### src/rtl/kamacore_fetch_unit.sv
// Instruction fetch stage: sequential word fetch, prefetch queue, branch redirect, decode backpressure.
// Optional performance counters are enabled by defining KAMACORE_FETCH_PERF_EN.
module kamacore_fetch_unit #(
  parameter int CPU_WIDTH  = 32,
  parameter int ADDR_WIDTH = 16,
  parameter int DEPTH      = 4,
  parameter int RESET_PC   = 0
) (
  input  logic                  clk,
  input  logic                  rst,
  input  logic                  branch_valid,
  input  logic [ADDR_WIDTH-1:0] branch_target,
  output logic                  imem_req,
  output logic [ADDR_WIDTH-1:0] imem_addr,
  input  logic [CPU_WIDTH-1:0]  imem_rdata,
  output logic                  id_valid,
  input  logic                  id_ready,
  output logic [CPU_WIDTH-1:0]  id_instruction,
  output logic [ADDR_WIDTH-1:0] id_pc
`ifdef KAMACORE_FETCH_PERF_EN
  ,
  output logic [31:0]           perf_fetched,
  output logic [31:0]           perf_flushes
`endif
);

  localparam int PTR_W = $clog2(DEPTH);
  localparam int CNT_W = PTR_W + 1;

  logic [ADDR_WIDTH-1:0] fetch_pc_reg;
  logic [ADDR_WIDTH-1:0] inflight_pc_reg;
  logic                  inflight_reg;
  logic [CNT_W-1:0]      count_reg;
  logic [CNT_W-1:0]      count_next;
  logic [PTR_W-1:0]      head_reg;
  logic [PTR_W-1:0]      tail_reg;
  logic [CPU_WIDTH-1:0]  q_instr_reg [DEPTH];
  logic [ADDR_WIDTH-1:0] q_pc_reg    [DEPTH];
  logic [CNT_W:0]        occupancy;
  logic                  push;
  logic                  pop;

  // Credit check counts the in-flight request so the queue can never overflow.
  always_comb begin
    occupancy      = {1'b0, count_reg} + (CNT_W+1)'(inflight_reg);
    imem_req       = !rst && !branch_valid && (occupancy < (CNT_W+1)'(DEPTH));
    imem_addr      = fetch_pc_reg;
    id_valid       = (count_reg != '0);
    push           = inflight_reg && !branch_valid;
    pop            = id_valid && id_ready && !branch_valid;
    id_instruction = id_valid ? q_instr_reg[head_reg] : '0;
    id_pc          = id_valid ? q_pc_reg[head_reg] : '0;
    count_next     = count_reg + CNT_W'(push) - CNT_W'(pop);
  end

  always_ff @(posedge clk) begin
    if (rst) begin
      fetch_pc_reg    <= ADDR_WIDTH'(RESET_PC);
      inflight_pc_reg <= '0;
      inflight_reg    <= 1'b0;
      count_reg       <= '0;
      head_reg        <= '0;
      tail_reg        <= '0;
    end else if (branch_valid) begin
      // Redirect flushes the queue and kills the response arriving this cycle.
      fetch_pc_reg <= branch_target;
      inflight_reg <= 1'b0;
      count_reg    <= '0;
      head_reg     <= '0;
      tail_reg     <= '0;
    end else begin
      if (imem_req) begin
        fetch_pc_reg    <= fetch_pc_reg + ADDR_WIDTH'(1);
        inflight_pc_reg <= fetch_pc_reg;
      end
      inflight_reg <= imem_req;
      if (push) begin
        tail_reg <= tail_reg + PTR_W'(1);
      end
      if (pop) begin
        head_reg <= head_reg + PTR_W'(1);
      end
      count_reg <= count_next;
    end
  end

  // Queue storage needs no reset: entries are only visible while counted.
  always_ff @(posedge clk) begin
    if (!rst && push) begin
      q_instr_reg[tail_reg] <= imem_rdata;
      q_pc_reg[tail_reg]    <= inflight_pc_reg;
    end
  end

`ifdef KAMACORE_FETCH_PERF_EN
  always_ff @(posedge clk) begin
    if (rst) begin
      perf_fetched <= '0;
      perf_flushes <= '0;
    end else begin
      if (id_valid && id_ready) begin
        perf_fetched <= perf_fetched + 32'd1;
      end
      if (branch_valid) begin
        perf_flushes <= perf_flushes + 32'd1;
      end
    end
  end
`endif

endmodule

### config.mk
export PLATFORM = ihp-sg13g2
export DESIGN_NAME = kamacore_fetch_unit
export DESIGN_NICKNAME = d
export VERILOG_FILES = /design/src/rtl/kamacore_fetch_unit.sv
export SDC_FILE = /design/constraint.sdc
export NUM_CORES = 1
export LEC_CHECK = 0
export ABC_CLOCK_PERIOD_IN_PS = 1600
export BUFFER_PORTS_ARGS = -buffer_cell sg13g2_buf_2
export CAP_MARGIN = 20
export CORE_MARGIN = 20
export CORE_UTILIZATION = 31
export CTS_BUF_LIST = sg13g2_buf_4
export DETAILED_ROUTE_END_ITERATION = 10
export PLACE_DENSITY = 0.58
export SLEW_MARGIN = 20
export SYNTH_ARGS = -nofsm -noshare
export SYNTH_HDL_FRONTEND = slang
export SYNTH_SLANG_ARGS = --single-unit
### constraint.sdc
create_clock -name clk -period 1.6 [get_ports clk]
set_input_delay 0 -clock clk [delete_from_list [all_inputs] [get_ports clk]]
set_output_delay 0 -clock clk [all_outputs]
set_load 0.02 [all_outputs]
==> results of run 1 <==
[cell families after synthesis]
logic type	after synthesis
other cells	1
xor+xnor	6
flops	234
mux	244
simple gates	172
buf+inv	84
compound gates	57
[metrics by stage]
step	power, mW	hold WS (ps)	utilization [%]
floorplan	9.116	109.9	-
global placement	9.363	194.1	35.99
detailed placement	9.374	190.3	35.99
CTS	12.28	142.7	38.91
global route	12.65	115.9	38.97
finish	12.22	176.1	38.97
[worst reg2reg max path, stage delays in order, from the launching register on]
cell	delay [ps]
dfrbpq_1	260
buf_1	140
inv_1	80
nor4_2	250
buf_8	170
buf_2	180
mux2_1	200
[worst max path at each step]
stage                       from                 end  slack, ps  cells after the start
global placement    inflight_reg  q_instr_reg[0][10]        270                      6
global route        inflight_reg            imem_req          7                      4
CTS                 count_reg[2]   id_instruction[6]          1                      5
finish                  register  id_instruction[30]        160                      5
detailed placement  inflight_reg  q_instr_reg[0][11]        230                      6
floorplan           imem_addr[2]       imem_addr[14]        430                      6
[layout make-up]
| cell class | instances | area (um2) |
|---|---|---|
| fillers | 3845 | 38510 |
| tie cells | 234 | 1698 |
| flip-flops and latches | 234 | 11470 |
| clock inverters | 29 | 170.6 |
| multi-input cells | 479 | 7620 |
| clock buffers | 57 | 827.4 |
| inverters | 13 | 72.58 |
| repair buffers | 257 | 2740 |
[power by group]
part | switching (mW) | internal [mW]
logic | 0.346 | 0.519
registers | 0.145 | 8.34
clock network | 1.49 | 1.37
total | 1.98 | 10.2
[placed cells by master (no fill, tap or decap), types with 8 or more instances in the layout]
cell           Yosys  final
mux2_1           196    196
mux4_1            48     48
inv_1             12     34
nand3_1           13     13
inv_2              1      8
nor2_1            20     20
nand4_1           11     11
buf_2             21    141
a21oi_1           29     29
and2_1            51     51
buf_4             16     65
a22oi_1           10     10
tiehi              1    234
dfrbpq_1         234    233
dlygate4sd3_1      0     51
buf_1             30     51
o21ai_1           15     15
nand2_1           32     32
[routing by layer]
metal / vias up / routed length, um / GRT usage (%) / share of wire [%]
Metal1: 3865 / - / - / -
Metal2: 3098 / 18890 / 12.88 / 51
Metal3: 32 / 18120 / 10.06 / 49
Metal4: 4 / 89 / 0 / 0.24
Metal5: - / 13 / 0 / 0.035
[timing repair]
action                     4_1_cts  5_1_grt
resized for setup                3        1
pin swaps                        1        1
setup buffers                    0        3
hold endpoints to repair       153        0
gates cloned                     0        0
hold buffers                    51        0
setup endpoints to repair       21       11
==> key figures, run 1 <==
CTS
  – Worst-path clk slew: about 40 ps
  – Deepest clock path buffer count: 3
  – # clock sinks: around 230
  – Inserted Clock Buffers: between 50 and 60
  – CTS Root Cell: buf_4
  – Clock Latency Late Sink: slightly below 400 ps
  – H-tree depth: 3
  – TritonCTS clock tree: done

Setup path
  – Crit path kind: reg -> out
  – FF-to-FF End: q_instr_reg[0][11]
  – Worst r2r path cells: 6
  – Crit path cell chain: buf_8, buf_2, mux4_1, and2_1, buf_2
  – Reg2Reg Launch Point: inflight_reg
  – Reg2Reg Setup Slack: 210 ps
  – Slowest Stage Delay on Critical Path: between 200 and 300 ps
  – Crit start category: register
  – Max Fanout on Critical Path: 8
  – Crit-path slowest cell: dfrbpq_2
  – Cell repeated most along the worst path: buf_2
  – Critical path arrival: 1440 ps
  – WP buf/inv: 3
  – Setup crit end kind: primary output
  – CP top delay family: buffers and inverters
  – Data required time at the worst endpoint: roughly 1600 ps

STA
  – Worst Skew: 17.37 ps
  – RSZ-0062 raised after global routing: no
  – Max-fanout violation count: 0
  – Slew Limit Fails: 0
  – Highest clock rate: 694.4 MHz
  – Final-report hold violation count: 0
  – Setup tns final: 0 ps
  – Period utilisation layout: about nine tenths
  – Minimum clock period: roughly 1400 ps
  – Final setup margin: ~160 ps
  – Rel. slew slack: 87.30%
  – Finish-stage setup viols: 0
  – Tightest Pin Transition: roughly 320 ps

Drt
  – Via count: roughly 7000
  – DRT iter0 DRCs: roughly 260
  – WL final: between 30 and 40 mm
  – First-pass DRT Iterations: 4
  – DRC violations left: 0
  – Final ANT Viol Nets: 0
  – Via/cell ratio: between 5 and 6
  – Drt wl/cell: ~28 um

Min path
  – Hold_sp: branch_target[12]
  – Tightest Hold Check Type: in -> reg
  – Hold path depth: 4
  – Hold endpoint: imem_addr[12]

Layout
  – Max reg flops: approximately 130
  – Layout Cell Area excl Fill: between 0.02 and 0.025 mm2
  – NumNets Final: about 1300
  – Synth-to-layout area growth: 23.61%
  – Ant diodes: 0
  – Share of cells above drive strength 1: 17.34%
  – Finished Layout Cells: roughly 1300

Synthesis
  – Syn Std Cell Area: roughly 0.02 mm2
  – Most frequent cell after synthesis: dfrbpq_1
  – Commonest cells in the netlist: dfrbpq_1 (234), mux2_1 (196), and2_1 (51), mux4_1 (48), nand2_1 (32)
  – Mux cell area share after synthesis: approximately 27%
  – Compound-Gate Fraction of Synth Area: 2.761%
  – Top_reg_cell synth: dfrbpq_1
  – Post-synthesis xor/xnor area fraction: less than 1%
  – #FFs+latches synth: 234
  – Synth cell types: 36
  – Simple-Gate Fraction of Synth Area: 8.025%
  – Yosys warns: 1
  – Seq/Total Area, Yosys: 57.62%
  – Top cells by area, synth: dfrbpq_1 (58%), mux2_1 (18%), mux4_1 (9.2%), and2_1 (2.3%), a21oi_1 (1.3%)
  – Gate Count Post-Synth: around 800
  – Synth top area share: 57.62%
  – Syn_area_per_cell: between 20 and 25 um2
  – Largest area contributor in the netlist: dfrbpq_1
  – Combinational family with the most area after synthesis: multiplexers

Floorplan
  – Die Area: between 0.08 and 0.09 mm2
  – Initial Util: 31.53%
  – DIE HEIGHT: 293.3 um
  – Num rows: between 60 and 70
  – I/O pin total: between 100 and 150
  – N_taps: 0
  – Core box area: between 0.06 and 0.07 mm2
  – Die width: around 290 um

Global route
  – First-pass GRT wire length: 57.07 mm
  – Initial antenna violation count: 0
  – Vias in the first global route: 8047
  – Largest net degree at the start of global routing: 9
  – GRT overflow: 0
  – All-layer global routing usage: approximately 5.7%

Placement
  – Placed insts: approximately 1200
  – Final RePlAce weighted congestion: between 0.5 and 0.6
  – # port buffers: about 120
  – Placed Area: approximately 0.023 mm2
  – Worst slack, placed: roughly 230 ps
  – Detailed Place HPWL: between 20 and 30 mm

Power and ir drop
  – Pleak: 2541 nW
  – Pwr Density: roughly 500 mW/mm2
  – VDD IR-drop max: about 10 mV

Outcome
  – Status: completed

Job
  – Max-cap violations: 0
Power figures use the tool's default switching activity.
==> run 2, diff against run 1 <==
--- a/config.mk
+++ b/config.mk
@@ -5,14 +5,16 @@
 export SDC_FILE = /design/constraint.sdc
 export NUM_CORES = 1
 export LEC_CHECK = 0
-export ABC_CLOCK_PERIOD_IN_PS = 1600
+export ABC_CLOCK_PERIOD_IN_PS = 1730
 export BUFFER_PORTS_ARGS = -buffer_cell sg13g2_buf_2
 export CAP_MARGIN = 20
 export CORE_MARGIN = 20
 export CORE_UTILIZATION = 31
 export CTS_BUF_LIST = sg13g2_buf_4
 export DETAILED_ROUTE_END_ITERATION = 10
+export HOLD_SLACK_MARGIN = 0.08
 export PLACE_DENSITY = 0.58
+export REMOVE_ABC_BUFFERS = 1
 export SLEW_MARGIN = 20
 export SYNTH_ARGS = -nofsm -noshare
 export SYNTH_HDL_FRONTEND = slang
==> constraint.sdc (replaced) <==
create_clock -name clk -period 1.73 [get_ports clk]
set_input_delay 0 -clock clk [delete_from_list [all_inputs] [get_ports clk]]
set_output_delay 0 -clock clk [all_outputs]
set_load 0.02 [all_outputs]
==> run 2 against run 1 <==
Against the previous run:
- sequential power decreased by 7.5%
- via count increased by 1.7%
- design area shrank 0.24%
- clock-buffer cell count unchanged
- non-clock buffer count rose by 1
- register-to-register slack got worse by 30 ps
- clock skew is 4.6 ps lower
- critical endpoint is now id_instruction[2]
- largest cell class unchanged
==> key figures, run 2 (synthesized netlist as in run 1, its figures left out) <==
Floorplan
  – I/O pin total: 118 (unchanged)
  – Initial Util: 31.53% (unchanged)
  – DIE HEIGHT: 293.3 um (unchanged)
  – Die width: 293.3 um (unchanged)
  – N_taps: 0 (unchanged)
  – Core box area: 0.06311 mm2 (unchanged)
  – Num rows: 66 (unchanged)
  – Die Area: 0.08605 mm2 (unchanged)

STA
  – Highest clock rate: roughly 640 MHz
  – Tightest Pin Transition: 324.0 ps (+5.566 ps)
  – Final setup margin: 164.7 ps (+4.753 ps)
  – Worst Skew: 12.72 ps (-4.642 ps)
  – Rel. slew slack: 87.08% (-0.22 points)
  – Minimum clock period: about 1600 ps
  – Finish-stage setup viols: 0 (unchanged)
  – Slew Limit Fails: 0 (unchanged)
  – Max-fanout violation count: 0 (unchanged)
  – Hold WS: 190.1 ps (+14.04 ps)
  – RSZ-0062 raised after global routing: no
  – Final-report hold violation count: 0 (unchanged)
  – Period utilisation layout: a little over 90%

Layout
  – Synth-to-layout area growth: 23.32%
  – NumNets Final: 1326 (+0.075%)
  – Max reg flops: 128 (unchanged)
  – Fin util: 38.88% (-0.092 points)
  – Share of cells above drive strength 1: 15.36% (-2.0 points)
  – Ant diodes: 0 (unchanged)
  – Most frequent cells in the layout: dfrbpq_1 (234), tiehi (234), mux2_1 (196)

Drt
  – Final ANT Viol Nets: 0 (unchanged)
  – Via count: 7117 (+1.7%)
  – Via/cell ratio: 5.466 (+1.8%)
  – WL final: 36.89 mm (-0.58%)
  – DRT iter0 DRCs: 313 (+19%)
  – Drt wl/cell: 28.33 um (-0.51%)
  – DRC violations left: 0 (unchanged)
  – First-pass DRT Iterations: 4 (unchanged)

CTS
  – TritonCTS clock tree: done
  – H-tree depth: 3 (unchanged)
  – CTS Root Cell: buf_4
  – Worst-path clk slew: 40 ps (about the same)
  – Deepest clock path buffer count: 3 (unchanged)
  – Inserted Clock Buffers: 54 (unchanged)
  – Clock Latency Late Sink: 380 ps (about the same)
  – # clock sinks: 234 (unchanged)

Setup path
  – WP buf/inv: 3 (unchanged)
  – Crit-path slowest cell: dfrbpq_1
  – Max Fanout on Critical Path: 8 (unchanged)
  – CP top delay family: buffers and inverters
  – Setup crit end kind: primary output
  – Crit path kind: reg -> out
  – Worst r2r path cells: 6 (unchanged)
  – Crit start category: register
  – Slowest Stage Delay on Critical Path: 380 ps (+100 ps)
  – Cell count along the critical path: 5 (unchanged)
  – Crit path cell chain: buf_8, buf_4, mux4_1, and2_1, buf_2
  – Critical path arrival: 1570 ps (+130 ps)
  – Data required time at the worst endpoint: 1730 ps (+130 ps)

Placement
  – Detailed Place HPWL: 27.37 mm (-2.1%)
  – Worst slack, placed: 389.1 ps (+163.4 ps)
  – # port buffers: 117 (unchanged)
  – Final RePlAce weighted congestion: 0.5067 (-0.18%)

Power and ir drop
  – VDD IR-drop max: 3.231 mV (-69%)
  – Total power: 11.27 mW (-7.7%)
  – Pleak: 2549 nW (+0.32%)
  – Pwr Density: 459.4 mW/mm2 (-7.5%)

Job
  – Max-cap violations: 0 (unchanged)

Min path
  – Hold path depth: 4 (unchanged)
  – Tightest Hold Check Type: in -> reg

Outcome
  – Status: completed

Global route
  – GRT overflow: 0 (unchanged)
  – Largest net degree at the start of global routing: 9 (unchanged)
  – Initial antenna violation count: 0 (unchanged)
  – Vias in the first global route: 7926 (-1.5%)
  – All-layer global routing usage: 5.619% (-0.055 points)
  – First-pass GRT wire length: 56.05 mm (-1.8%)
==> run 2: changes by cell type in the layout (fill, tap and decap cells not counted), moves of 2 or more <==
cell	previous run	this run
inv_2	8	5
dlygate4sd3_1	51	55
buf_2	141	123
inv_4	0	2
buf_8	6	4
buf_4	65	61
buf_1	51	72
==> run 2: area by class of cell <==
| cell class | count | area [um2] |
|---|---|---|
| fillers | 3808 | 38570 |
| flip-flops and latches | 234 | 11460 |
| multi-input cells | 479 | 7620 |
| repair buffers | 258 | 2689 |
| tie cells | 234 | 1698 |
| clock buffers | 57 | 827.4 |
| clock inverters | 27 | 165.1 |
| inverters | 13 | 72.58 |
==> run 2: stage by stage <==
stage	cells	area (um2)	TNS (ps)
after floorplan	960	20850	-156210
after global placement	1163	22640	0
after detailed placement	1163	22640	0
after CTS	1302	24530	0
after global routing	1302	24540	0
final	1302	24540	0
==> run 2: worst register-to-register path, stage delays in order, from the launching register on <==
cell,delay [ps]
dfrbpq_1,250
buf_1,160
and3_1,180
nor3_1,270
a22oi_1,100
dlygate4sd3_1,400
a21oi_1,60
==> run 2: worst paths after layout <==
path	start	endpoint	slack, ps
setup reg to reg	inflight_reg	imem_addr[1]	180
hold / removal	branch_target[11]	imem_addr[11]	190
hold reg to reg	q_instr_reg[3][15]	q_instr_reg[3][15]	320
setup / recovery	register	id_instruction[2]	160
==> run 2: per-layer routing <==
layer / routed length (um) / up-vias / global-route usage (%)
Metal1: - / 3875 / -
Metal3: 17420 / 55 / 9.636
Metal2: 19090 / 3185 / 13.17
Metal4: 359 / 2 / 0
Metal5: 12 / - / 0
==> run 2: power breakdown <==
group	total, mW	internal, mW	switching, mW
combinational	0.800	0.480	0.320
clock	2.62	1.27	1.36
sequential	7.85	7.72	0.131
total	11.3	9.46	1.81
==> run 2: timing repair <==
action	CTS	global route
hold endpoints to repair	156	0
gates resized for setup	0	1
setup buffers	0	0
hold buffers	55	0
endpoints found under the setup margin	0	8
